Note: the PDK is modified. The flow below ran on IHP SG13G2 with a modified .lib file, in which the cells' delays, pin capacitances and power were randomly rescaled. The results are therefore not those of the original IHP SG13G2. The other PDK files (.lef, .gds, wire RC) are unchanged.

File: config.mk
export PLATFORM = ihp-sg13g2
export DESIGN_NAME = rv_muldiv_iter_flat
export DESIGN_NICKNAME = d
export VERILOG_FILES = /design/src/rtl/rv_muldiv_pkg.sv /design/src/rtl/rv_muldiv_if.sv /design/src/rtl/rv_muldiv_fix.sv /design/src/rtl/rv_muldiv_iter.sv /design/src/flat_wrapper.sv
export SDC_FILE = /design/constraint.sdc
export NUM_CORES = 1
export LEC_CHECK = 0
export CORE_MARGIN = 22
export CORE_UTILIZATION = 50
export CTS_CLUSTER_SIZE = 7
export DETAILED_ROUTE_END_ITERATION = 10
export DONT_BUFFER_PORTS = 1
export LIB_FILES = /design/modified/sg13g2_stdcell_typ_1p20V_25C.lib
export PLACE_DENSITY = 0.71
export SYNTH_ARGS = -nofsm -noshare
export SYNTH_HDL_FRONTEND = slang
export SYNTH_SLANG_ARGS = --single-unit
export TNS_END_PERCENT = 5
File: constraint.sdc
create_clock -name clock -period 2.6 [get_ports clock]
set_input_delay 0.39 -clock clock [delete_from_list [all_inputs] [get_ports clock]]
set_output_delay 0.39 -clock clock [all_outputs]
set_load 0.1 [all_outputs]
File: src/rtl/rv_muldiv_pkg.sv
// Shared types and op-decode helpers for the iterative RV32M multiply/divide unit.
package rv_muldiv_pkg;

    typedef enum logic [2:0] {
        OP_MUL    = 3'd0,
        OP_MULH   = 3'd1,
        OP_MULHSU = 3'd2,
        OP_MULHU  = 3'd3,
        OP_DIV    = 3'd4,
        OP_DIVU   = 3'd5,
        OP_REM    = 3'd6,
        OP_REMU   = 3'd7
    } op_e;

    typedef enum logic [1:0] {
        ST_IDLE = 2'd0,
        ST_CALC = 2'd1,
        ST_FIX  = 2'd2,
        ST_DONE = 2'd3
    } state_e;

    function automatic logic is_div(op_e op);
        return op[2];
    endfunction

    function automatic logic is_signed_a(op_e op);
        return op inside {OP_MULH, OP_MULHSU, OP_DIV, OP_REM};
    endfunction

    function automatic logic is_signed_b(op_e op);
        return op inside {OP_MULH, OP_DIV, OP_REM};
    endfunction

endpackage

File: src/rtl/rv_muldiv_if.sv
// Request/result handshake bundle between the core and the multiply/divide unit.
interface rv_muldiv_if #(
    parameter int WIDTH = 32
);
    import rv_muldiv_pkg::*;

    logic             in_valid;
    logic             in_ready;
    op_e              op;
    logic [WIDTH-1:0] src_a;
    logic [WIDTH-1:0] src_b;
    logic             out_valid;
    logic             out_ready;
    logic [WIDTH-1:0] result;

    modport master (
        output in_valid, op, src_a, src_b, out_ready,
        input  in_ready, out_valid, result
    );

    modport slave (
        input  in_valid, op, src_a, src_b, out_ready,
        output in_ready, out_valid, result
    );

endinterface

File: src/rtl/rv_muldiv_fix.sv
// Result sign fix-up and selection, evaluated in the FIX cycle.
module rv_muldiv_fix
    import rv_muldiv_pkg::*;
#(
    parameter int WIDTH = 32
) (
    input  op_e                op_i,
    input  logic               neg_i,
    input  logic [2*WIDTH-1:0] prod_i,
    input  logic [WIDTH-1:0]   quo_i,
    input  logic [WIDTH-1:0]   rem_i,
    output logic [WIDTH-1:0]   res_o
);
    logic [2*WIDTH-1:0] prod_s;
    logic [WIDTH-1:0]   quo_s;
    logic [WIDTH-1:0]   rem_s;

    // The product is negated at full width so the high half carries the borrow correctly.
    assign prod_s = neg_i ? -prod_i : prod_i;
    assign quo_s  = neg_i ? -quo_i  : quo_i;
    assign rem_s  = neg_i ? -rem_i  : rem_i;

    always_comb begin
        res_o = prod_s[2*WIDTH-1:WIDTH];
        case (op_i)
            OP_MUL:          res_o = prod_s[WIDTH-1:0];
            OP_DIV, OP_DIVU: res_o = quo_s;
            OP_REM, OP_REMU: res_o = rem_s;
            default:         res_o = prod_s[2*WIDTH-1:WIDTH];
        endcase
    end

endmodule

File: src/rtl/rv_muldiv_iter.sv
// Iterative RV32M multiply/divide: shift-add multiply and restoring divide, one bit per cycle.
module rv_muldiv_iter
    import rv_muldiv_pkg::*;
#(
    parameter int WIDTH = 32,
    parameter int CNT_W = $clog2(WIDTH) + 1
) (
    input  logic       clock,
    input  logic       reset,
    input  logic       flush,
    rv_muldiv_if.slave bus
);
    localparam logic [WIDTH-1:0] MIN_NEG  = {1'b1, {(WIDTH-1){1'b0}}};
    localparam logic [WIDTH-1:0] ALL_ONES = {WIDTH{1'b1}};

    state_e             state_q, state_d;
    op_e                op_q, op_d;
    logic               neg_q, neg_d;
    logic [CNT_W-1:0]   cnt_q, cnt_d;
    logic [2*WIDTH-1:0] acc_q, acc_d;
    logic [WIDTH:0]     rem_q, rem_d;
    logic [WIDTH-1:0]   opb_q, opb_d;
    logic [WIDTH-1:0]   res_q, res_d;

    logic               a_neg, b_neg, req_rem, div_zero, div_ovf;
    logic [WIDTH-1:0]   mag_a, mag_b;
    logic [WIDTH:0]     mul_sum;
    logic [WIDTH+1:0]   rem_sh, rem_diff;
    logic [WIDTH-1:0]   fix_res;

    assign a_neg    = is_signed_a(bus.op) && bus.src_a[WIDTH-1];
    assign b_neg    = is_signed_b(bus.op) && bus.src_b[WIDTH-1];
    assign mag_a    = a_neg ? -bus.src_a : bus.src_a;
    assign mag_b    = b_neg ? -bus.src_b : bus.src_b;
    assign req_rem  = bus.op inside {OP_REM, OP_REMU};
    assign div_zero = is_div(bus.op) && (bus.src_b == '0);
    assign div_ovf  = is_div(bus.op) && is_signed_a(bus.op)
                      && (bus.src_a == MIN_NEG) && (bus.src_b == ALL_ONES);

    // acc low half holds the multiplier (shifting out right) or the dividend/quotient (shifting left).
    assign mul_sum  = {1'b0, acc_q[2*WIDTH-1:WIDTH]} + (acc_q[0] ? {1'b0, opb_q} : '0);
    assign rem_sh   = {rem_q, acc_q[WIDTH-1]};
    assign rem_diff = rem_sh - {2'b00, opb_q};

    rv_muldiv_fix #(.WIDTH(WIDTH)) u_fix (
        .op_i   (op_q),
        .neg_i  (neg_q),
        .prod_i (acc_q),
        .quo_i  (acc_q[WIDTH-1:0]),
        .rem_i  (rem_q[WIDTH-1:0]),
        .res_o  (fix_res)
    );

    always_comb begin
        state_d = state_q;
        op_d    = op_q;
        neg_d   = neg_q;
        cnt_d   = cnt_q;
        acc_d   = acc_q;
        rem_d   = rem_q;
        opb_d   = opb_q;
        res_d   = res_q;
        unique case (state_q)
            ST_IDLE: begin
                if (bus.in_valid && !flush) begin
                    op_d  = bus.op;
                    neg_d = req_rem ? a_neg : (a_neg ^ b_neg);
                    cnt_d = CNT_W'(WIDTH);
                    acc_d = {{WIDTH{1'b0}}, is_div(bus.op) ? mag_a : mag_b};
                    opb_d = is_div(bus.op) ? mag_b : mag_a;
                    rem_d = '0;
                    if (div_zero) begin
                        res_d   = req_rem ? bus.src_a : ALL_ONES;
                        state_d = ST_DONE;
                    end else if (div_ovf) begin
                        res_d   = req_rem ? '0 : MIN_NEG;
                        state_d = ST_DONE;
                    end else begin
                        state_d = ST_CALC;
                    end
                end
            end
            ST_CALC: begin
                cnt_d = cnt_q - CNT_W'(1);
                if (is_div(op_q)) begin
                    rem_d = rem_diff[WIDTH+1] ? rem_sh[WIDTH:0] : rem_diff[WIDTH:0];
                    acc_d = {acc_q[2*WIDTH-1:WIDTH], acc_q[WIDTH-2:0], ~rem_diff[WIDTH+1]};
                end else begin
                    acc_d = {mul_sum, acc_q[WIDTH-1:1]};
                end
                if (cnt_q == CNT_W'(1)) state_d = ST_FIX;
            end
            ST_FIX: begin
                res_d   = fix_res;
                state_d = ST_DONE;
            end
            ST_DONE: begin
                if (bus.out_ready) state_d = ST_IDLE;
            end
            default: state_d = ST_IDLE;
        endcase
        if (flush) state_d = ST_IDLE;
    end

    always_ff @(posedge clock) begin
        if (reset) begin
            state_q <= ST_IDLE;
            cnt_q   <= '0;
            res_q   <= '0;
        end else begin
            state_q <= state_d;
            cnt_q   <= cnt_d;
            res_q   <= res_d;
        end
    end

    always_ff @(posedge clock) begin
        op_q  <= op_d;
        neg_q <= neg_d;
        acc_q <= acc_d;
        rem_q <= rem_d;
        opb_q <= opb_d;
    end

    assign bus.in_ready  = (state_q == ST_IDLE);
    assign bus.out_valid = (state_q == ST_DONE);
    assign bus.result    = res_q;

endmodule
File: src/flat_wrapper.sv
// flat-port wrapper written by rule: the top's interface ports become plain ports
module rv_muldiv_iter_flat import rv_muldiv_pkg::*;
#(
    parameter int WIDTH = 32,
    parameter int CNT_W = $clog2(WIDTH) + 1
)
  (clock, reset, flush, bus_in_valid, bus_op, bus_src_a, bus_src_b, bus_out_ready, bus_in_ready, bus_out_valid, bus_result);
  rv_muldiv_if #(.WIDTH(WIDTH)) bus_i ();
  input  logic clock;
  input  logic reset;
  input  logic flush;
  input wire logic [$bits(bus_i.in_valid)-1:0] bus_in_valid;
  input wire logic [$bits(bus_i.op)-1:0] bus_op;
  input wire logic [$bits(bus_i.src_a)-1:0] bus_src_a;
  input wire logic [$bits(bus_i.src_b)-1:0] bus_src_b;
  input wire logic [$bits(bus_i.out_ready)-1:0] bus_out_ready;
  output wire logic [$bits(bus_i.in_ready)-1:0] bus_in_ready;
  output wire logic [$bits(bus_i.out_valid)-1:0] bus_out_valid;
  output wire logic [$bits(bus_i.result)-1:0] bus_result;
  assign bus_i.in_valid = bus_in_valid;
  assign bus_i.op = bus_op;
  assign bus_i.src_a = bus_src_a;
  assign bus_i.src_b = bus_src_b;
  assign bus_i.out_ready = bus_out_ready;
  assign bus_in_ready = bus_i.in_ready;
  assign bus_out_valid = bus_i.out_valid;
  assign bus_result = bus_i.result;
  rv_muldiv_iter #(.WIDTH(WIDTH), .CNT_W(CNT_W)) u_core (.clock(clock), .reset(reset), .flush(flush), .bus(bus_i));
endmodule
File: ihp-sg13g2_excerpts/config.mk
# Some lines of ihp-sg13g2/config.mk
# The design's config.mk overrides what is set with ?=.
export DONT_USE_CELLS += \
sg13g2_lgcp_1 \
sg13g2_sighold \
sg13g2_slgcp_1 \
sg13g2_dfrbp_2
export IO_PLACER_V ?= Metal2
export IO_PLACER_H ?= Metal3
export CORE_MARGIN ?= 17.5
export PLACE_DENSITY ?= 0.65
export MIN_ROUTING_LAYER    ?= Metal2
export MAX_ROUTING_LAYER    ?= Metal5
File: ihp-sg13g2_excerpts/tech.lef
# Some lines of ihp-sg13g2/lef/sg13g2_tech.lef
LAYER Metal1
  TYPE ROUTING ;
  DIRECTION HORIZONTAL ;
  PITCH 0.42 ;
  WIDTH 0.16 ;
END Metal1
LAYER Metal2
  TYPE ROUTING ;
  DIRECTION VERTICAL ;
  PITCH 0.48 ;
  WIDTH 0.20 ;
END Metal2
LAYER Metal3
  TYPE ROUTING ;
  DIRECTION HORIZONTAL ;
  PITCH 0.42 ;
  WIDTH 0.20 ;
END Metal3
LAYER Metal4
  TYPE ROUTING ;
  DIRECTION VERTICAL ;
  PITCH 0.48 ;
  WIDTH 0.20 ;
END Metal4
LAYER Metal5
  TYPE ROUTING ;
  DIRECTION HORIZONTAL ;
  PITCH 0.42 ;
  WIDTH 0.20 ;
END Metal5
# Some lines of ihp-sg13g2/lef/sg13g2_stdcell.lef
SITE CoreSite
  CLASS CORE ;
  SIZE 0.48 BY 3.78 ;
END CoreSite
File: ihp-sg13g2_excerpts/setRC.tcl
# Some lines of ihp-sg13g2/setRC.tcl
# Resistance in kohm and capacitance in pF, per um of wire. Final timing uses extracted values instead.
set_layer_rc -layer Metal2 -resistance 2.53519E-03 -capacitance 1.69121E-04
set_layer_rc -layer Metal3 -resistance 1.54329E-03 -capacitance 1.82832E-04
set_layer_rc -layer Metal4 -resistance 6.31424E-04 -capacitance 1.66454E-04
set_layer_rc -layer Metal5 -resistance 6.84051E-04 -capacitance 8.57431E-05
set_wire_rc -signal -resistance 2.07259E-03 -capacitance 1.73072E-04
set_wire_rc -clock -resistance 2.48603E-03 -capacitance 1.44812E-04
File: ihp-sg13g2_excerpts/modified/cells.lib
/* modified .lib (not the original values) */
/* An excerpt, not the whole library; the values are the modified ones that the flow read. It holds,
   for a selection of cell families, the type with the most total area after synthesis of the first
   run. Some cells of the worst setup path after synthesis of the first run are included. Some of
   that path's arcs have their delay table, with only the index points near the path's slews and
   loads. The other tables are samples, cut to their first index points. Other cells, attributes and
   tables are omitted. */
/* /design/modified/sg13g2_stdcell_typ_1p20V_25C.lib (modified) */
library (sg13g2_stdcell_typ_1p20V_25C) {
  delay_model : table_lookup;
  capacitive_load_unit (1,pf);
  leakage_power_unit : "1pW";
  time_unit : "1ns";
  voltage_unit : "1V";
  nom_voltage : 1.2;
  power_lut_template (POWER_7x7ds1) {
    variable_1 : input_transition_time;
    variable_2 : total_output_net_capacitance;
  }
  lu_table_template (TIMING_DELAY_7x7ds1) {
    variable_1 : input_net_transition;
    variable_2 : total_output_net_capacitance;
  }
  power_lut_template (passive_POWER_7x1ds1) {
    variable_1 : input_transition_time;
  }
  cell (sg13g2_a21oi_1) {
    area : 9.072;
    cell_leakage_power : 87.0025;
    pin (Y) {
      direction : "output";
      function : "!((A1*A2)+B1)";
      timing () {
        related_pin : "A1";
        timing_sense : negative_unate;
        timing_type : combinational;
        cell_rise (TIMING_DELAY_7x7ds1) {
          index_1 ("0.0186, 0.0966");
          index_2 ("0.001, 0.0234");
          values ( \
            "0.0379973, 0.144749", \
            "0.0588447, 0.171041" \
          );
        }
      }
    }
    pin (A1) {
      direction : "input";
      capacitance : 0.00283308;
      rise_capacitance : 0.00280676;
      fall_capacitance : 0.0028594;
    }
    pin (A2) {
      direction : "input";
      capacitance : 0.00286652;
      rise_capacitance : 0.00291007;
      fall_capacitance : 0.00282297;
    }
    pin (B1) {
      direction : "input";
      capacitance : 0.00270559;
      rise_capacitance : 0.00277187;
      fall_capacitance : 0.00263932;
    }
  }
  cell (sg13g2_and2_1) {
    area : 9.072;
    cell_leakage_power : 56.4201;
    pin (X) {
      direction : "output";
      function : "(A*B)";
    }
    pin (A) {
      direction : "input";
      capacitance : 0.00167809;
      rise_capacitance : 0.00167928;
      fall_capacitance : 0.00167689;
    }
    pin (B) {
      direction : "input";
      capacitance : 0.00167384;
      rise_capacitance : 0.00170907;
      fall_capacitance : 0.00163861;
    }
  }
  cell (sg13g2_and4_1) {
    area : 14.5152;
    pin (X) {
      direction : "output";
      function : "(A*B*C*D)";
      timing () {
        related_pin : "C";
        timing_sense : positive_unate;
        timing_type : combinational;
        cell_rise (TIMING_DELAY_7x7ds1) {
          index_1 ("0.0186, 0.0966, 0.174");
          index_2 ("0.001, 0.0234, 0.039");
          values ( \
            "0.109898, 0.177303, 0.21385", \
            "0.132828, 0.200466, 0.237272", \
            "0.150304, 0.218873, 0.255778" \
          );
        }
      }
    }
    pin (A) {
      direction : "input";
      capacitance : 0.00156405;
      rise_capacitance : 0.00155522;
      fall_capacitance : 0.00157287;
    }
    pin (B) {
      direction : "input";
      capacitance : 0.00164722;
      rise_capacitance : 0.00166997;
      fall_capacitance : 0.00162446;
    }
    pin (C) {
      direction : "input";
      capacitance : 0.00164419;
      rise_capacitance : 0.00167308;
      fall_capacitance : 0.00161529;
    }
    pin (D) {
      direction : "input";
      capacitance : 0.00164944;
      rise_capacitance : 0.00168456;
      fall_capacitance : 0.00161431;
    }
  }
  cell (sg13g2_buf_1) {
    area : 7.2576;
    cell_leakage_power : 46.3331;
    pin (X) {
      direction : "output";
      function : "A";
      timing () {
        related_pin : "A";
        timing_sense : positive_unate;
        timing_type : combinational;
        cell_fall (TIMING_DELAY_7x7ds1) {
          index_1 ("0.0186, 0.0966, 0.174");
          index_2 ("0.001, 0.0234");
          values ( \
            "0.0411047, 0.084155", \
            "0.0666754, 0.110866", \
            "0.0822284, 0.127502" \
          );
        }
      }
      internal_power () {
        related_pin : "A";
        rise_power (POWER_7x7ds1) {
          index_1 ("0.0186, 0.0966, 0.174");
          index_2 ("0.001, 0.0234");
          values ( \
            "0.00565728, 0.00606318", \
            "0.00538862, 0.00572132", \
            "0.00542623, 0.00567029" \
          );
        }
      }
    }
    pin (A) {
      direction : "input";
      capacitance : 0.00153911;
      rise_capacitance : 0.00155906;
      fall_capacitance : 0.00151915;
    }
  }
  cell (sg13g2_dfrbpq_1) {
    area : 48.9888;
    cell_leakage_power : 301.204;
    pin (Q) {
      direction : "output";
      function : "IQ";
      timing () {
        related_pin : "CLK";
        timing_sense : non_unate;
        timing_type : rising_edge;
        cell_rise (TIMING_DELAY_7x7ds1) {
          index_1 ("0.0186, 0.0966");
          index_2 ("0.001, 0.0234, 0.039");
          values ( \
            "0.126613, 0.17946, 0.214546", \
            "0.157045, 0.210359, 0.245539" \
          );
        }
      }
    }
    pin (CLK) {
      direction : "input";
      capacitance : 0.00224344;
      rise_capacitance : 0.00240517;
      fall_capacitance : 0.00205475;
      internal_power () {
        rise_power (passive_POWER_7x1ds1) {
          index_1 ("0.0186, 0.0966, 0.174");
          values ( \
            "0.0149132, 0.0143917, 0.0144273" \
          );
        }
      }
    }
    pin (D) {
      direction : "input";
      capacitance : 0.00114989;
      rise_capacitance : 0.00114172;
      fall_capacitance : 0.00115807;
    }
    pin (RESET_B) {
      direction : "input";
      capacitance : 0.00412019;
      rise_capacitance : 0.00412824;
      fall_capacitance : 0.00411349;
    }
    ff (IQ,IQN) {
      clear : "RESET_B'";
      clocked_on : "CLK";
      next_state : "D";
    }
  }
  cell (sg13g2_inv_1) {
    area : 5.4432;
    cell_leakage_power : 27.7214;
    pin (Y) {
      direction : "output";
      function : "!(A)";
      timing () {
        related_pin : "A";
        timing_sense : negative_unate;
        timing_type : combinational;
        cell_rise (TIMING_DELAY_7x7ds1) {
          index_1 ("0.0186, 0.0966");
          index_2 ("0.001, 0.0234, 0.039");
          values ( \
            "0.0135727, 0.056032, 0.0845704", \
            "0.02629, 0.0840701, 0.113746" \
          );
        }
      }
    }
    pin (A) {
      direction : "input";
      capacitance : 0.00272408;
      rise_capacitance : 0.00277324;
      fall_capacitance : 0.00267492;
    }
  }
  cell (sg13g2_mux2_1) {
    area : 18.144;
    cell_leakage_power : 187.218;
    pin (X) {
      direction : "output";
      function : "(!S*A0)+(S*A1)";
      timing () {
        related_pin : "A0";
        timing_sense : positive_unate;
        timing_type : combinational;
        cell_fall (TIMING_DELAY_7x7ds1) {
          index_1 ("0.0186, 0.0966");
          index_2 ("0.001, 0.0234");
          values ( \
            "0.0787202, 0.139009", \
            "0.104314, 0.165486" \
          );
        }
      }
    }
    pin (A0) {
      direction : "input";
      capacitance : 0.00244688;
      rise_capacitance : 0.00248425;
      fall_capacitance : 0.00240951;
    }
    pin (A1) {
      direction : "input";
      capacitance : 0.00253846;
      rise_capacitance : 0.00257567;
      fall_capacitance : 0.00250124;
    }
    pin (S) {
      direction : "input";
      capacitance : 0.00444427;
      rise_capacitance : 0.004485;
      fall_capacitance : 0.00440355;
    }
  }
  cell (sg13g2_nand2_1) {
    area : 7.2576;
    cell_leakage_power : 65.8089;
    pin (Y) {
      direction : "output";
      function : "!(A*B)";
    }
    pin (A) {
      direction : "input";
      capacitance : 0.00256848;
      rise_capacitance : 0.0026056;
      fall_capacitance : 0.00253136;
    }
    pin (B) {
      direction : "input";
      capacitance : 0.00265053;
      rise_capacitance : 0.00275547;
      fall_capacitance : 0.00254558;
    }
  }
  cell (sg13g2_nand3_1) {
    area : 9.072;
    pin (Y) {
      direction : "output";
      function : "!(A*B*C)";
      timing () {
        related_pin : "C";
        timing_sense : negative_unate;
        timing_type : combinational;
        cell_fall (TIMING_DELAY_7x7ds1) {
          index_1 ("0.0186, 0.0966");
          index_2 ("0.001, 0.0234");
          values ( \
            "0.0508645, 0.171337", \
            "0.0737747, 0.199149" \
          );
        }
      }
    }
    pin (A) {
      direction : "input";
      capacitance : 0.002563;
      rise_capacitance : 0.00259501;
      fall_capacitance : 0.00253098;
    }
    pin (B) {
      direction : "input";
      capacitance : 0.00267845;
      rise_capacitance : 0.00277227;
      fall_capacitance : 0.00258462;
    }
    pin (C) {
      direction : "input";
      capacitance : 0.00265146;
      rise_capacitance : 0.00275922;
      fall_capacitance : 0.0025437;
    }
  }
  cell (sg13g2_nor2_1) {
    area : 7.2576;
    cell_leakage_power : 50.5833;
    pin (Y) {
      direction : "output";
      function : "!(A+B)";
    }
    pin (A) {
      direction : "input";
      capacitance : 0.00200685;
      rise_capacitance : 0.00198804;
      fall_capacitance : 0.00202566;
    }
    pin (B) {
      direction : "input";
      capacitance : 0.00192658;
      rise_capacitance : 0.00197523;
      fall_capacitance : 0.00187792;
    }
  }
  cell (sg13g2_nor4_2) {
    area : 21.7728;
    pin (Y) {
      direction : "output";
      function : "!(A+B+C+D)";
      timing () {
        related_pin : "A";
        timing_sense : negative_unate;
        timing_type : combinational;
        cell_rise (TIMING_DELAY_7x7ds1) {
          index_1 ("0.0186, 0.0966");
          index_2 ("0.001, 0.0468");
          values ( \
            "0.0756187, 0.262558", \
            "0.0929288, 0.280242" \
          );
        }
      }
    }
    pin (A) {
      direction : "input";
      capacitance : 0.00380086;
      rise_capacitance : 0.00375695;
      fall_capacitance : 0.00384476;
    }
    pin (B) {
      direction : "input";
      capacitance : 0.00377333;
      rise_capacitance : 0.00376187;
      fall_capacitance : 0.00378477;
    }
    pin (C) {
      direction : "input";
      capacitance : 0.00374356;
      rise_capacitance : 0.0037621;
      fall_capacitance : 0.00372502;
    }
    pin (D) {
      direction : "input";
      capacitance : 0.00365242;
      rise_capacitance : 0.00377433;
      fall_capacitance : 0.00353051;
    }
  }
  cell (sg13g2_o21ai_1) {
    area : 9.072;
    cell_leakage_power : 63.32;
    pin (Y) {
      direction : "output";
      function : "!((A1+A2)*B1)";
      timing () {
        related_pin : "A2";
        timing_sense : negative_unate;
        timing_type : combinational;
        cell_rise (TIMING_DELAY_7x7ds1) {
          index_1 ("0.0186, 0.0966");
          index_2 ("0.001, 0.0234");
          values ( \
            "0.0304116, 0.112509", \
            "0.0457066, 0.131036" \
          );
        }
      }
      internal_power () {
        related_pin : "B1";
        rise_power (POWER_7x7ds1) {
          index_1 ("0.0186, 0.0966");
          index_2 ("0.001, 0.0234");
          values ( \
            "0.00222672, 0.00290197", \
            "0.00202507, 0.00259164" \
          );
        }
      }
    }
    pin (A1) {
      direction : "input";
      capacitance : 0.00246123;
      rise_capacitance : 0.00252885;
      fall_capacitance : 0.00239361;
    }
    pin (A2) {
      direction : "input";
      capacitance : 0.00243864;
      rise_capacitance : 0.0025751;
      fall_capacitance : 0.00230217;
    }
    pin (B1) {
      direction : "input";
      capacitance : 0.00234303;
      rise_capacitance : 0.00240872;
      fall_capacitance : 0.00227734;
    }
  }
  cell (sg13g2_or2_1) {
    area : 9.072;
    cell_leakage_power : 60.8944;
    pin (X) {
      direction : "output";
      function : "(A+B)";
    }
    pin (A) {
      direction : "input";
      capacitance : 0.00170344;
      rise_capacitance : 0.00169692;
      fall_capacitance : 0.00170995;
    }
    pin (B) {
      direction : "input";
      capacitance : 0.00158501;
      rise_capacitance : 0.00162078;
      fall_capacitance : 0.00154924;
    }
  }
  cell (sg13g2_or4_1) {
    area : 14.5152;
    pin (X) {
      direction : "output";
      function : "(A+B+C+D)";
      timing () {
        related_pin : "C";
        timing_sense : positive_unate;
        timing_type : combinational;
        cell_fall (TIMING_DELAY_7x7ds1) {
          index_1 ("0.0186, 0.0966");
          index_2 ("0.001, 0.0234");
          values ( \
            "0.152939, 0.232647", \
            "0.176516, 0.256812" \
          );
        }
      }
    }
    pin (A) {
      direction : "input";
      capacitance : 0.00178562;
      rise_capacitance : 0.0017947;
      fall_capacitance : 0.00177653;
    }
    pin (B) {
      direction : "input";
      capacitance : 0.00172303;
      rise_capacitance : 0.00174725;
      fall_capacitance : 0.00169882;
    }
    pin (C) {
      direction : "input";
      capacitance : 0.00170043;
      rise_capacitance : 0.00173561;
      fall_capacitance : 0.00166526;
    }
    pin (D) {
      direction : "input";
      capacitance : 0.00164378;
      rise_capacitance : 0.00171573;
      fall_capacitance : 0.00157183;
    }
  }
  cell (sg13g2_tiehi) {
    area : 7.2576;
    cell_leakage_power : 33.0977;
    pin (L_HI) {
      direction : "output";
      function : "1";
    }
  }
  cell (sg13g2_xnor2_1) {
    area : 14.5152;
    cell_leakage_power : 109.07;
    pin (Y) {
      direction : "output";
      function : "!(A^B)";
      timing () {
        related_pin : "A";
        timing_sense : non_unate;
        timing_type : combinational;
        cell_rise (TIMING_DELAY_7x7ds1) {
          index_1 ("0.0186, 0.0966");
          index_2 ("0.001, 0.0234, 0.039");
          values ( \
            "0.0326377, 0.111849, 0.165808", \
            "0.0491627, 0.13115, 0.185327" \
          );
        }
      }
    }
    pin (A) {
      direction : "input";
      capacitance : 0.00517205;
      rise_capacitance : 0.00520258;
      fall_capacitance : 0.00514151;
    }
    pin (B) {
      direction : "input";
      capacitance : 0.00468125;
      rise_capacitance : 0.00470084;
      fall_capacitance : 0.00466165;
    }
  }
}
Results with the modified .lib:
Use of the excerpt's cells after synthesis of the first run
{"lib_cell": "dfrbpq_1", "count": 173, "total_area_um2": 8475.1}
{"lib_cell": "o21ai_1", "count": 374, "total_area_um2": 3392.9}
{"lib_cell": "buf_1", "count": 345, "total_area_um2": 2503.9}
{"lib_cell": "xnor2_1", "count": 172, "total_area_um2": 2496.6}
{"lib_cell": "nand2_1", "count": 332, "total_area_um2": 2409.5}
{"lib_cell": "a21oi_1", "count": 150, "total_area_um2": 1360.8}
{"lib_cell": "nor2_1", "count": 173, "total_area_um2": 1255.6}
{"lib_cell": "mux2_1", "count": 61, "total_area_um2": 1106.8}
{"lib_cell": "and2_1", "count": 54, "total_area_um2": 489.9}
{"lib_cell": "inv_1", "count": 75, "total_area_um2": 408.2}
{"lib_cell": "nand3_1", "count": 44, "total_area_um2": 399.2}
{"lib_cell": "or2_1", "count": 31, "total_area_um2": 281.2}
{"lib_cell": "or4_1", "count": 16, "total_area_um2": 232.2}
{"lib_cell": "nor4_2", "count": 6, "total_area_um2": 130.6}
{"lib_cell": "and4_1", "count": 3, "total_area_um2": 43.5}
{"lib_cell": "tiehi", "count": 1, "total_area_um2": 7.3}
{"lib_cell": "types not in the excerpt (17)", "count": 556, "total_area_um2": 6590.7}
{"lib_cell": "total", "count": 2566, "total_area_um2": 31584.0}

Worst setup path after synthesis of the first run, arc by arc
Ideal clock, no wire load.
{"block": "synth_launch", "path_kind": "input-to-reg", "port_arrival_ns": 0.3900}
{"lib_cell": "buf_4", "pins": "A to X", "edges": "fall to fall", "in_slew_ns": 0.0000, "fanout": 5, "output_load_pF": 0.0160, "cell_delay_ns": 0.0498}
{"lib_cell": "nor4_2", "pins": "A to Y", "edges": "fall to rise", "in_slew_ns": 0.0208, "fanout": 3, "output_load_pF": 0.0054, "cell_delay_ns": 0.0940}
{"lib_cell": "and4_1", "pins": "C to X", "edges": "rise to rise", "in_slew_ns": 0.0734, "fanout": 1, "output_load_pF": 0.0018, "cell_delay_ns": 0.1285}
{"lib_cell": "buf_2", "pins": "A to X", "edges": "rise to rise", "in_slew_ns": 0.0280, "fanout": 3, "output_load_pF": 0.0064, "cell_delay_ns": 0.0537}
{"lib_cell": "and4_1", "pins": "D to X", "edges": "rise to rise", "in_slew_ns": 0.0202, "fanout": 1, "output_load_pF": 0.0018, "cell_delay_ns": 0.1160}
{"lib_cell": "buf_2", "pins": "A to X", "edges": "rise to rise", "in_slew_ns": 0.0277, "fanout": 3, "output_load_pF": 0.0077, "cell_delay_ns": 0.0551}
{"lib_cell": "nand3_1", "pins": "C to Y", "edges": "rise to fall", "in_slew_ns": 0.0220, "fanout": 3, "output_load_pF": 0.0064, "cell_delay_ns": 0.0811}
{"lib_cell": "or3_1", "pins": "C to X", "edges": "fall to fall", "in_slew_ns": 0.0700, "fanout": 1, "output_load_pF": 0.0018, "cell_delay_ns": 0.1233}
{"lib_cell": "buf_2", "pins": "A to X", "edges": "fall to fall", "in_slew_ns": 0.0285, "fanout": 4, "output_load_pF": 0.0084, "cell_delay_ns": 0.0589}
{"lib_cell": "or4_1", "pins": "C to X", "edges": "fall to fall", "in_slew_ns": 0.0208, "fanout": 1, "output_load_pF": 0.0018, "cell_delay_ns": 0.1563}
{"lib_cell": "buf_2", "pins": "A to X", "edges": "fall to fall", "in_slew_ns": 0.0351, "fanout": 4, "output_load_pF": 0.0083, "cell_delay_ns": 0.0613}
{"lib_cell": "or3_1", "pins": "C to X", "edges": "fall to fall", "in_slew_ns": 0.0209, "fanout": 1, "output_load_pF": 0.0015, "cell_delay_ns": 0.1060}
{"lib_cell": "buf_1", "pins": "A to X", "edges": "fall to fall", "in_slew_ns": 0.0275, "fanout": 3, "output_load_pF": 0.0064, "cell_delay_ns": 0.0545}
{"lib_cell": "or3_1", "pins": "C to X", "edges": "fall to fall", "in_slew_ns": 0.0237, "fanout": 2, "output_load_pF": 0.0048, "cell_delay_ns": 0.1171}
{"lib_cell": "o21ai_1", "pins": "A2 to Y", "edges": "fall to rise", "in_slew_ns": 0.0366, "fanout": 1, "output_load_pF": 0.0028, "cell_delay_ns": 0.0404}
{"lib_cell": "nand2_1", "pins": "B to Y", "edges": "rise to fall", "in_slew_ns": 0.0347, "fanout": 2, "output_load_pF": 0.0043, "cell_delay_ns": 0.0482}
{"lib_cell": "mux2_1", "pins": "A0 to X", "edges": "fall to fall", "in_slew_ns": 0.0368, "fanout": 1, "output_load_pF": 0.0023, "cell_delay_ns": 0.0882}
{"lib_cell": "o21ai_1", "pins": "A2 to Y", "edges": "fall to rise", "in_slew_ns": 0.0271, "fanout": 1, "output_load_pF": 0.0011, "cell_delay_ns": 0.0326}
{"block": "synth_path_end", "arrival_ns": 1.8551, "required_time_ns": 2.5044, "setup_slack_ns": 0.6493}

Results with the modified .lib:
==> flow_summary.toml, run 1 <==
[clock_tree]
post_cts_resized = 0
clockRootBuffer = "buf_8"
htree_levels = 5
cts_buffer_depth = 3
cts_post_setup_buffers_inserted = 0
clock_sinks = 173
path_clk_slew_ns = 0.02
cts_tree = "done"
worstSkewPairLatency_ns = 0.25
ctsHoldBuffers = 0
numCtsBuffers = 49

[setup_path]
startpoint_type = "flop"
worst_setup_path_end_kind = "flop"
r2r_slack_ns = 0.49
critPathArrivalTime_ns = 2.27
critPathKind = "flop to flop"
cp_max_fo = 7
r2r_cells = 13
crit_required_ns = 2.76
rr_endpoint = "u_core.bus.result[31]$_SDFFE_PP0P_"
timing.rr.start = "u_core.acc_q[0]$_DFFE_PP_"

[die]
chipHeight_um = 295.3
start_util_pct = 50.43
fp-row-count = 66
io_pins = 106
die_x_um = 295.3
tap_cells = 0
core_um2 = 62630
dieArea_um2 = 87220

[drt]
dr_total_vias = 17410
drt_iter0_drc = 1350
drt-total-wl_mm = 75.22
drc = 0
dr.pass1.iters = 7
drtAntennaViolNets = 0
metal3_length_mm = 33.78
wl_metal4_mm = 6.645
wire_per_inst_um = 29.11
highest_layer = "Metal5"
viasPerCell = 6.739
metal2_length_mm = 34.62

[placement]
place_area_um2 = 30860
dp_hpwl_mm = 61.83
portBuffers = 0
dp_slack_ns = 0.3996
place_inst = 2522
place_congestion = 0.5624

[global_route]
grt_max_degree = 56
grt_pass1_wl_mm = 112.5
grt_pass1_vias = 16260
grt-ovfl-total = 0
antenna_found_initial = 0
track_usage_pct = 10.95

[final_layout]
fin_nets = 2645
syn2layout_area_growth_pct = 3.050
fin_area_um2 = 32550
drive_gt1_share_pct = 2.748
antenna_cells = 0
layoutNonFillerInstCount = 2584

[timing]
worst_slack_ns = 0.4879
skew_ns = 0.007697
drv_fanout = 1
slew_headroom_pct = 84.11
hold_viol_final = 0
setup_viol = 0
min_period_ns = 2.112
fmax_ghz = 0.4735
finalMaxSlewViolations = 0
grt_setup_unrepaired = "false"
tns_ns = 0
worst_slew_pin_slew_ns = 0.3984
min_period_over_period_pct = 81.23

[worst_hold_path]
hold_end = "u_core.bus.result[31]$_SDFFE_PP0P_"
min_path_cells = 1
hp-start = "reset"
hp-class = "input pin to flop"

[synthesis]
ys.flop_type = "dfrbpq_1"
yosysWarnings = 1
synthCells = 2566
yosysSeqAreaShare_pct = 26.83
ys_types = 33
synth_area_per_cell_um2 = 12.31
ys_seq_elements = 173
netlist_area_um2 = 31590

[power]
ir_worst_vdd_mv = 16.71
power.density_nw_per_um2 = 312.3
cellLeakagePower_nw = 1153

[run_status]
violations = "max-fanout violations"
status = "finished, violations left"

[flow_run]
max-cap-violations = 0
-- where the power goes --
part / internal (mW) / total [mW] / switching, mW
Combinational: 0.746 / 1.80 / 1.05
Sequential: 5.31 / 5.59 / 0.280
Clock: 1.98 / 2.78 / 0.803
Total: 8.03 / 10.2 / 2.13
-- cells by family (layout without fill, tap and decap cells) --
logic type             after synthesis  after routing  synth area share [%]
AND/OR/NAND/NOR                    930            930                 25.31
AO/OA/AOI/OAI                      646            646                 20.16
buffers and inverters              496            342                 12.26
XOR/XNOR                           259            259                 11.90
flip-flops                         173            173                 26.83
multiplexers                        61             61                 3.504
other                                1            173               0.02298
-- stage by stage --
stage          hold slack [ns]  utilization, %  total power [mW]
2_1_floorplan           0.2347               -             6.981
3_3_place_gp            0.2004           49.27             7.297
3_5_place_dp            0.2109           49.27             7.350
4_1_cts                 0.1534           51.97             10.12
5_1_grt                 0.1430           51.97             10.49
6_report                0.1814           51.97             10.16
-- critical path: stages, from the launching register on --
cell      delay (ns)
dfrbpq_1        0.20
or4_1           0.24
or4_1           0.22
or4_1           0.24
nor4_2          0.14
nand3_1         0.21
nor3_2          0.11
and3_1          0.15
nand4_1         0.16
o21ai_1         0.07
xor2_1          0.05
o21ai_1         0.08
nand3_1         0.09
a21oi_1         0.06
-- state kept, by name, summed over array words and instances, names as in the netlist --
signal,flops
u_core.neg_q,1
u_core.op_q,3
u_core.opb_q,32
u_core.acc_q,64
u_core.state_q,2
u_core.cnt_q,6
u_core.rem_q,33
u_core.bus.result,32
-- layer usage --
metal | GRT usage (%) | vias to the layer above
Metal2 | 26.07 | 7991
Metal3 | 17.63 | 915
Metal4 | 0.9913 | 17
Metal1 | - | 8491
Metal5 | 0.05060 | -
-- layout make-up --
cell class              count  area, um^2
repair buffers            205        1488
inverters                  75       408.2
tie cells                 173        1256
fillers                  3726       30080
multi-input cells        1896       19230
clock buffers              62        1693
flip-flops and latches    173        8475
-- how the worst max path moves through the flow --
stage,start,to,slack [ns],cells after the start
floorplan,bus_src_b[1],u_core.opb_q[31]$_DFFE_PP_,0.65,18
global placement,bus_src_a[1],u_core.bus.result[7]$_SDFFE_PP0P_,0.45,15
detailed placement,bus_src_a[1],u_core.bus.result[26]$_SDFFE_PP0P_,0.40,15
CTS,u_core.acc_q[0]$_DFFE_PP_,u_core.bus.result[31]$_SDFFE_PP0P_,0.50,13
global route,u_core.acc_q[0]$_DFFE_PP_,u_core.bus.result[31]$_SDFFE_PP0P_,0.32,13
finish,u_core.acc_q[0]$_DFFE_PP_,u_core.bus.result[31]$_SDFFE_PP0P_,0.49,13
-- cells in the final DEF (no fill, tap or decap) --
cell type | netlist | routed
nand2_2 | 1 | 1
and3_1 | 8 | 8
a21o_1 | 30 | 30
nand2_1 | 332 | 332
xor2_1 | 87 | 87
nor4_2 | 6 | 6
buf_8 | 9 | 33
nand3b_1 | 7 | 7
and2_1 | 54 | 54
or3_1 | 22 | 22
nor3_1 | 55 | 55
a21oi_1 | 150 | 150
o21ai_1 | 374 | 374
nand3_1 | 44 | 44
mux2_1 | 61 | 61
a22oi_1 | 28 | 28
a221oi_1 | 64 | 64
buf_16 | 0 | 16
inv_1 | 75 | 75
nand4_1 | 53 | 53
buf_1 | 345 | 205
nor2_1 | 173 | 173
and4_1 | 3 | 3
or2_1 | 31 | 31
dfrbpq_1 | 173 | 173
nor4_1 | 26 | 26
or4_1 | 16 | 16
nor3_2 | 2 | 2
nand2b_1 | 53 | 53
buf_4 | 26 | 13
xnor2_1 | 172 | 172
nor2b_1 | 44 | 44
tiehi | 1 | 173
-- synth_stat cells (54+ instances only) --
| cell type | number | area, um^2 |
|---|---|---|
| nor2_1 | 173 | 1256 |
| a21oi_1 | 150 | 1361 |
| a221oi_1 | 64 | 929.0 |
| dfrbpq_1 | 173 | 8475 |
| and2_1 | 54 | 489.9 |
| o21ai_1 | 374 | 3393 |
| xor2_1 | 87 | 1263 |
| xnor2_1 | 172 | 2497 |
| nor3_1 | 55 | 499.0 |
| buf_1 | 345 | 2504 |
| nand2_1 | 332 | 2410 |
| inv_1 | 75 | 408.2 |
| mux2_1 | 61 | 1107 |
Power figures use the tool's default switching activity.
==> inputs of run 2 (changes only) <==
Settings changed: PLACE_DENSITY 0.71 to 0.73.
Clock period 2.6 ns to 1.78 ns, I/O delays scaled along.
Results with the modified .lib:
==> run 2 against run 1 <==
Compared with the run above:
- the flow still finishes with violations (max-fanout violations)
- clock power increased by 46%
- highest routed layer unchanged
- flip-flop and latch count unchanged
- largest cell class unchanged
- cell count increased by 5.8%
- worst setup slack got worse by 0.46 ns
- global-route usage increased by 0.29 points
- clock skew increased by 0.013 ns
- register-to-register slack got worse by 0.46 ns
- via count increased by 2.6%
- maximum frequency increased by 20%
- die area unchanged
- cell area increased by 4.3%
==> flow_summary.toml, run 2 (synthesis gave the netlist of run 1 again) <==
[die]
die_x_um = 295.3
tap_cells = 0
chipHeight_um = 295.3
start_util_pct = 50.43
io_pins = 106
fp-row-count = 66
dieArea_um2 = 87220
core_um2 = 62630

[timing]
grt_setup_unrepaired = "true"
finalMaxSlewViolations = 0
min_period_over_period_pct = 98.50
drv_fanout = 1
hold_viol_final = 0
worst_slew_pin_slew_ns = 0.4242
whs_ns = 0.05730
skew_ns = 0.02099
min_period_ns = 1.753
slew_headroom_pct = 83.08
fmax_ghz = 0.5703
setup_viol = 0

[final_layout]
antenna_cells = 0
reg_top3 = "u_core.acc_q x64, u_core.rem_q x33"
final_cell_mix = "o21ai_1 (374), nand2_1 (331), buf_1 (304), nor2_1 (173), tiehi (173)"
fin_nets = 2795
drive_gt1_share_pct = 5.267
largest_register_ffs = 64
max_flop_register = "u_core.acc_q"
seq_area_um2 = 8493
syn2layout_area_growth_pct = 7.531
num-fill-cells = 3610
final_common_cell = "o21ai_1"
multi_input_area_um2 = 19300
layoutNonFillerInstCount = 2734

[drt]
wire_per_inst_um = 28.29
metal3_length_mm = 35.06
dr.pass1.iters = 5
drt_iter0_drc = 1382
drt-total-wl_mm = 77.34
highest_layer = "Metal5"
dr_total_vias = 17870
wl_metal4_mm = 6.533
metal2_length_mm = 35.69
viasPerCell = 6.537
drtAntennaViolNets = 0
drc = 0

[clock_tree]
worstSkewPairLatency_ns = 0.26
cts_tree = "done"
htree_levels = 5
numCtsBuffers = 49
ctsHoldBuffers = 0
cts_buffer_depth = 3
clock_sinks = 173
path_clk_slew_ns = 0.02
clockRootBuffer = "buf_8"

[global_route]
grt_pass1_vias = 16660
antenna_found_initial = 0
track_usage_pct = 11.23
grt-ovfl-total = 0
grt_pass1_wl_mm = 115.5
grt_max_degree = 56

[setup_path]
r2r_slack_ns = 0.03
worst_setup_path_end_kind = "flop"
critPathArrivalTime_ns = 1.90
rr_endpoint = "u_core.rem_q[28]$_SDFFCE_PN0P_"
critPathKind = "flop to flop"
timing.rr.start = "u_core.rem_q[0]$_SDFFCE_PN0P_"
cp_max_fo = 7
r2r_cells = 18
setup.worst_path.end = "u_core.rem_q[28]$_SDFFCE_PN0P_"
startpoint = "u_core.rem_q[0]$_SDFFCE_PN0P_"
crit_required_ns = 1.93
startpoint_type = "flop"

[placement]
place_inst = 2648
place_congestion = 0.5736
portBuffers = 0
dp_hpwl_mm = 63.50

[power]
power.density_nw_per_um2 = 441.8
ir_worst_vdd_mv = 13.68
cellLeakagePower_nw = 1117

[worst_hold_path]
hp-class = "input pin to flop"

[flow_run]
max-cap-violations = 0

[run_status]
status = "finished, violations left"
violations = "max-fanout violations"
[run 2: worst min-delay path by stage]
| stage | startpoint | to | slack, ns | cells past startpoint |
|---|---|---|---|---|
| 2_1_floorplan | u_core.cnt_q[3]$_SDFFE_PP0P_ | u_core.cnt_q[3]$_SDFFE_PP0P_ | 0.23 | 4 |
| 3_3_place_gp | u_core.acc_q[57]$_SDFFCE_PN0P_ | u_core.acc_q[57]$_SDFFCE_PN0P_ | 0.20 | 2 |
| 3_5_place_dp | u_core.acc_q[57]$_SDFFCE_PN0P_ | u_core.acc_q[57]$_SDFFCE_PN0P_ | 0.21 | 2 |
| 4_1_cts | reset | u_core.cnt_q[4]$_SDFFE_PP0P_ | 0.04 | 1 |
| 5_1_grt | bus_src_a[6] | u_core.bus.result[6]$_SDFFE_PP0P_ | 0.02 | 2 |
| 6_report | reset | u_core.cnt_q[4]$_SDFFE_PP0P_ | 0.06 | 1 |
[run 2: stage by stage]
step	total power, mW	area (um^2)	setup WS (ns)	util [%]	TNS, ns
after global placement	10.75	31840	-0.05250	50.83	-0.5482
after CTS	14.88	33530	0.02377	53.54	0
after floorplan	10.20	32850	-0.01833	-	-0.04329
final	15.00	33960	0.02662	54.23	0
after global routing	15.51	33960	-0.1160	54.23	-1.746
after detailed placement	10.83	31840	-0.1090	50.83	-1.766
[run 2: timing repair]
action,in CTS,in global routing
setup buffers,0,24
gates resized for setup,1,51
setup endpoints to repair,1,44
pin swaps,0,47
[run 2: area by class of cell]
class                   count  share of cell area, %
multi-input cells        1896                  56.81
repair buffers            355                  8.296
clock buffers              62                  4.984
inverters                  75                  1.202
tie cells                 173                  3.697
flip-flops and latches    173                  25.01
[run 2: critical path, cell delays in order (launching register included)]
cell      delay [ns]
dfrbpq_2        0.16
buf_4           0.07
nor2b_1         0.03
o21ai_1         0.06
o21ai_1         0.10
a22oi_1         0.07
buf_2           0.08
a22oi_1         0.07
nand2_1         0.08
nor4_2          0.08
buf_2           0.08
o21ai_1         0.04
buf_1           0.06
a221oi_1        0.11
or3_1           0.13
nand3_1         0.11
buf_8           0.09
or4_1           0.17
nand3_1         0.04
[run 2: routing by layer]
| layer | vias up | GRT usage (%) |
|---|---|---|
| Metal2 | 8210 | 26.92 |
| Metal4 | 6 | 0.6544 |
| Metal3 | 869 | 18.30 |
| Metal1 | 8787 | - |
| Metal5 | - | 0 |
[run 2: report_power, final]
part | internal, mW | switching, mW
logic | 1.19 | 1.68
clock network | 2.89 | 1.18
registers | 7.76 | 0.311
total | 11.8 | 3.17
==> inputs of run 3 (changes only) <==
Settings changed: CTS_BUF_LIST set to sg13g2_buf_2 sg13g2_buf_4 sg13g2_buf_8, PLACE_DENSITY 0.73 to 0.71.
Clock period 1.78 ns to 2.1 ns, I/O delays scaled along.
Results with the modified .lib:
==> run 3 against run 2 <==
Compared with the run above:
- the run still ends with max-fanout violations unresolved
- largest power group unchanged
- combinational power decreased by 21%
- sequential power decreased by 15%
- clock power shrank 30%
- non-clock buffer count shrank 129
- worst hold slack better by 0.082 ns
- clock skew is 0.012 ns lower
- first-iteration DRC count increased by 12%
- flip-flop and latch count stayed put
- critical endpoint is now u_core.bus.result[31]$_SDFFE_PP0P_
==> flow_summary.toml, run 3 (synthesis gave the netlist of run 1 again) <==
[timing]
hold_viol_final = 0
tns_ns = 0
whs_ns = 0.1398
grt_setup_unrepaired = "false"
finalMaxSlewViolations = 0
min_period_over_period_pct = 95.35
min_period_ns = 2.002
skew_ns = 0.009251
slew_headroom_pct = 82.56
setup_viol = 0
drv_fanout = 1
worst_slew_pin_slew_ns = 0.4373
fmax_ghz = 0.4994

[drt]
viasPerCell = 6.719
drc = 0
dr_total_vias = 17500
drtAntennaViolNets = 0
wire_per_inst_um = 29.00
drt-total-wl_mm = 75.54
drt_iter0_drc = 1547
dr.pass1.iters = 5

[setup_path]
startpoint_type = "flop"
cp_cell_sequence = "or4_1 > or4_1 > or4_1 > nor4_2 > nand3_1 > nor3_2 > and3_1 > nand4_1 > o21ai_1 > xor2_1 > o21ai_1 > nand3_1 > a21oi_1"
cpMostUsedCell = "or4_1"
critPathArrivalTime_ns = 2.12
slowest_delay_ns = 0.24
critPathBufInv = 0
critPathKind = "flop to flop"
cp_top_family = "simple AND/OR/NAND/NOR gates"
worst_setup_path_end_kind = "flop"
cp_max_fo = 6
crit_required_ns = 2.22
cpMaxStageDelayCell = "or4_1"

[die]
tap_cells = 0
chipHeight_um = 295.3
dieArea_um2 = 87220
io_pins = 106
core_um2 = 62630
start_util_pct = 50.43
fp-row-count = 66
die_x_um = 295.3

[clock_tree]
clockRootBuffer = "buf_8"
cts_post_setup_buffers_inserted = 0
cts_tree = "done"
htree_levels = 5
path_clk_slew_ns = 0.02
clock_sinks = 173
numCtsBuffers = 49
cts_buffer_depth = 3
worstSkewPairLatency_ns = 0.22

[worst_hold_path]
hp-class = "input pin to flop"

[final_layout]
syn2layout_area_growth_pct = 2.505
final_cell_mix = "o21ai_1 (374), nand2_1 (332), buf_1 (219)"
drive_gt1_share_pct = 3.033
largest_register_ffs = 64
final_common_cell = "o21ai_1"
post-route-util_pct = 51.69
max_flop_register = "u_core.acc_q"
antenna_cells = 0
fin_nets = 2666
reg_top3 = "u_core.acc_q x64, u_core.rem_q x33"

[global_route]
grt_max_degree = 56
grt_pass1_vias = 16280
grt-ovfl-total = 0
grt_pass1_wl_mm = 113.7
track_usage_pct = 11.03
antenna_found_initial = 0

[placement]
portBuffers = 0
dp_hpwl_mm = 62.36
place_congestion = 0.5492

[run_status]
violations = "max-fanout violations"
status = "finished, violations left"

[power]
ir_worst_vdd_mv = 10.54
cellLeakagePower_nw = 1160
power.density_nw_per_um2 = 370.7

[flow_run]
max-cap-violations = 0
run 3: cell types whose count changed in the layout (fill, tap and decap cells not counted), sizes merged:
| cell | change |
|---|---|
| buf | -129 |
run 3: per-stage QoR:
stage          setup slack, ns  instances  total power [mW]  cell area, um^2
2_1_floorplan           0.2243       2738             8.643            32830
3_3_place_gp          0.007029       2543             9.056            31020
3_5_place_dp          -0.05066       2543             9.122            31020
4_1_cts                 0.1310       2605             11.95            32370
5_1_grt               0.001532       2605             12.42            32380
6_report               0.09764       2605             12.00            32380
run 3: what timing repair did:
action | 4_1_cts | 5_1_grt
hold buffers | 0 | 0
resized for setup | 0 | 1
setup endpoints to repair | 0 | 11
hold endpoints to repair | 0 | 0
run 3: cell type report:
class	instances	area, um^2
repair buffers	226	1653
flip-flops and latches	173	8475
tie cells	173	1256
inverters	75	408.2
fillers	3701	30250
clock buffers	62	1344
multi-input cells	1896	19240
run 3: final timing paths:
kind                                  startpoint                                  to  slack (ns)  cells past startpoint
hold reg to reg   u_core.acc_q[57]$_SDFFCE_PN0P_      u_core.acc_q[57]$_SDFFCE_PN0P_        0.22                      2
hold / removal                             reset        u_core.cnt_q[4]$_SDFFE_PP0P_        0.14                      1
setup reg to reg       u_core.acc_q[2]$_DFFE_PP_  u_core.bus.result[31]$_SDFFE_PP0P_         0.1                     13
setup / recovery       u_core.acc_q[2]$_DFFE_PP_  u_core.bus.result[31]$_SDFFE_PP0P_         0.1                     13
run 3: routing by layer:
metal / vias up / global-route usage (%) / wire, um
Metal5: - / 0 / 223
Metal2: 8047 / 27.10 / 35460
Metal1: 8536 / - / -
Metal3: 893 / 17.61 / 33950
Metal4: 27 / 0.4102 / 5902
run 3: power by group:
group / switching, mW / internal [mW]
Sequential: 0.311 / 6.57
Clock: 0.930 / 1.91
Combinational: 1.34 / 0.937
Total: 2.58 / 9.42
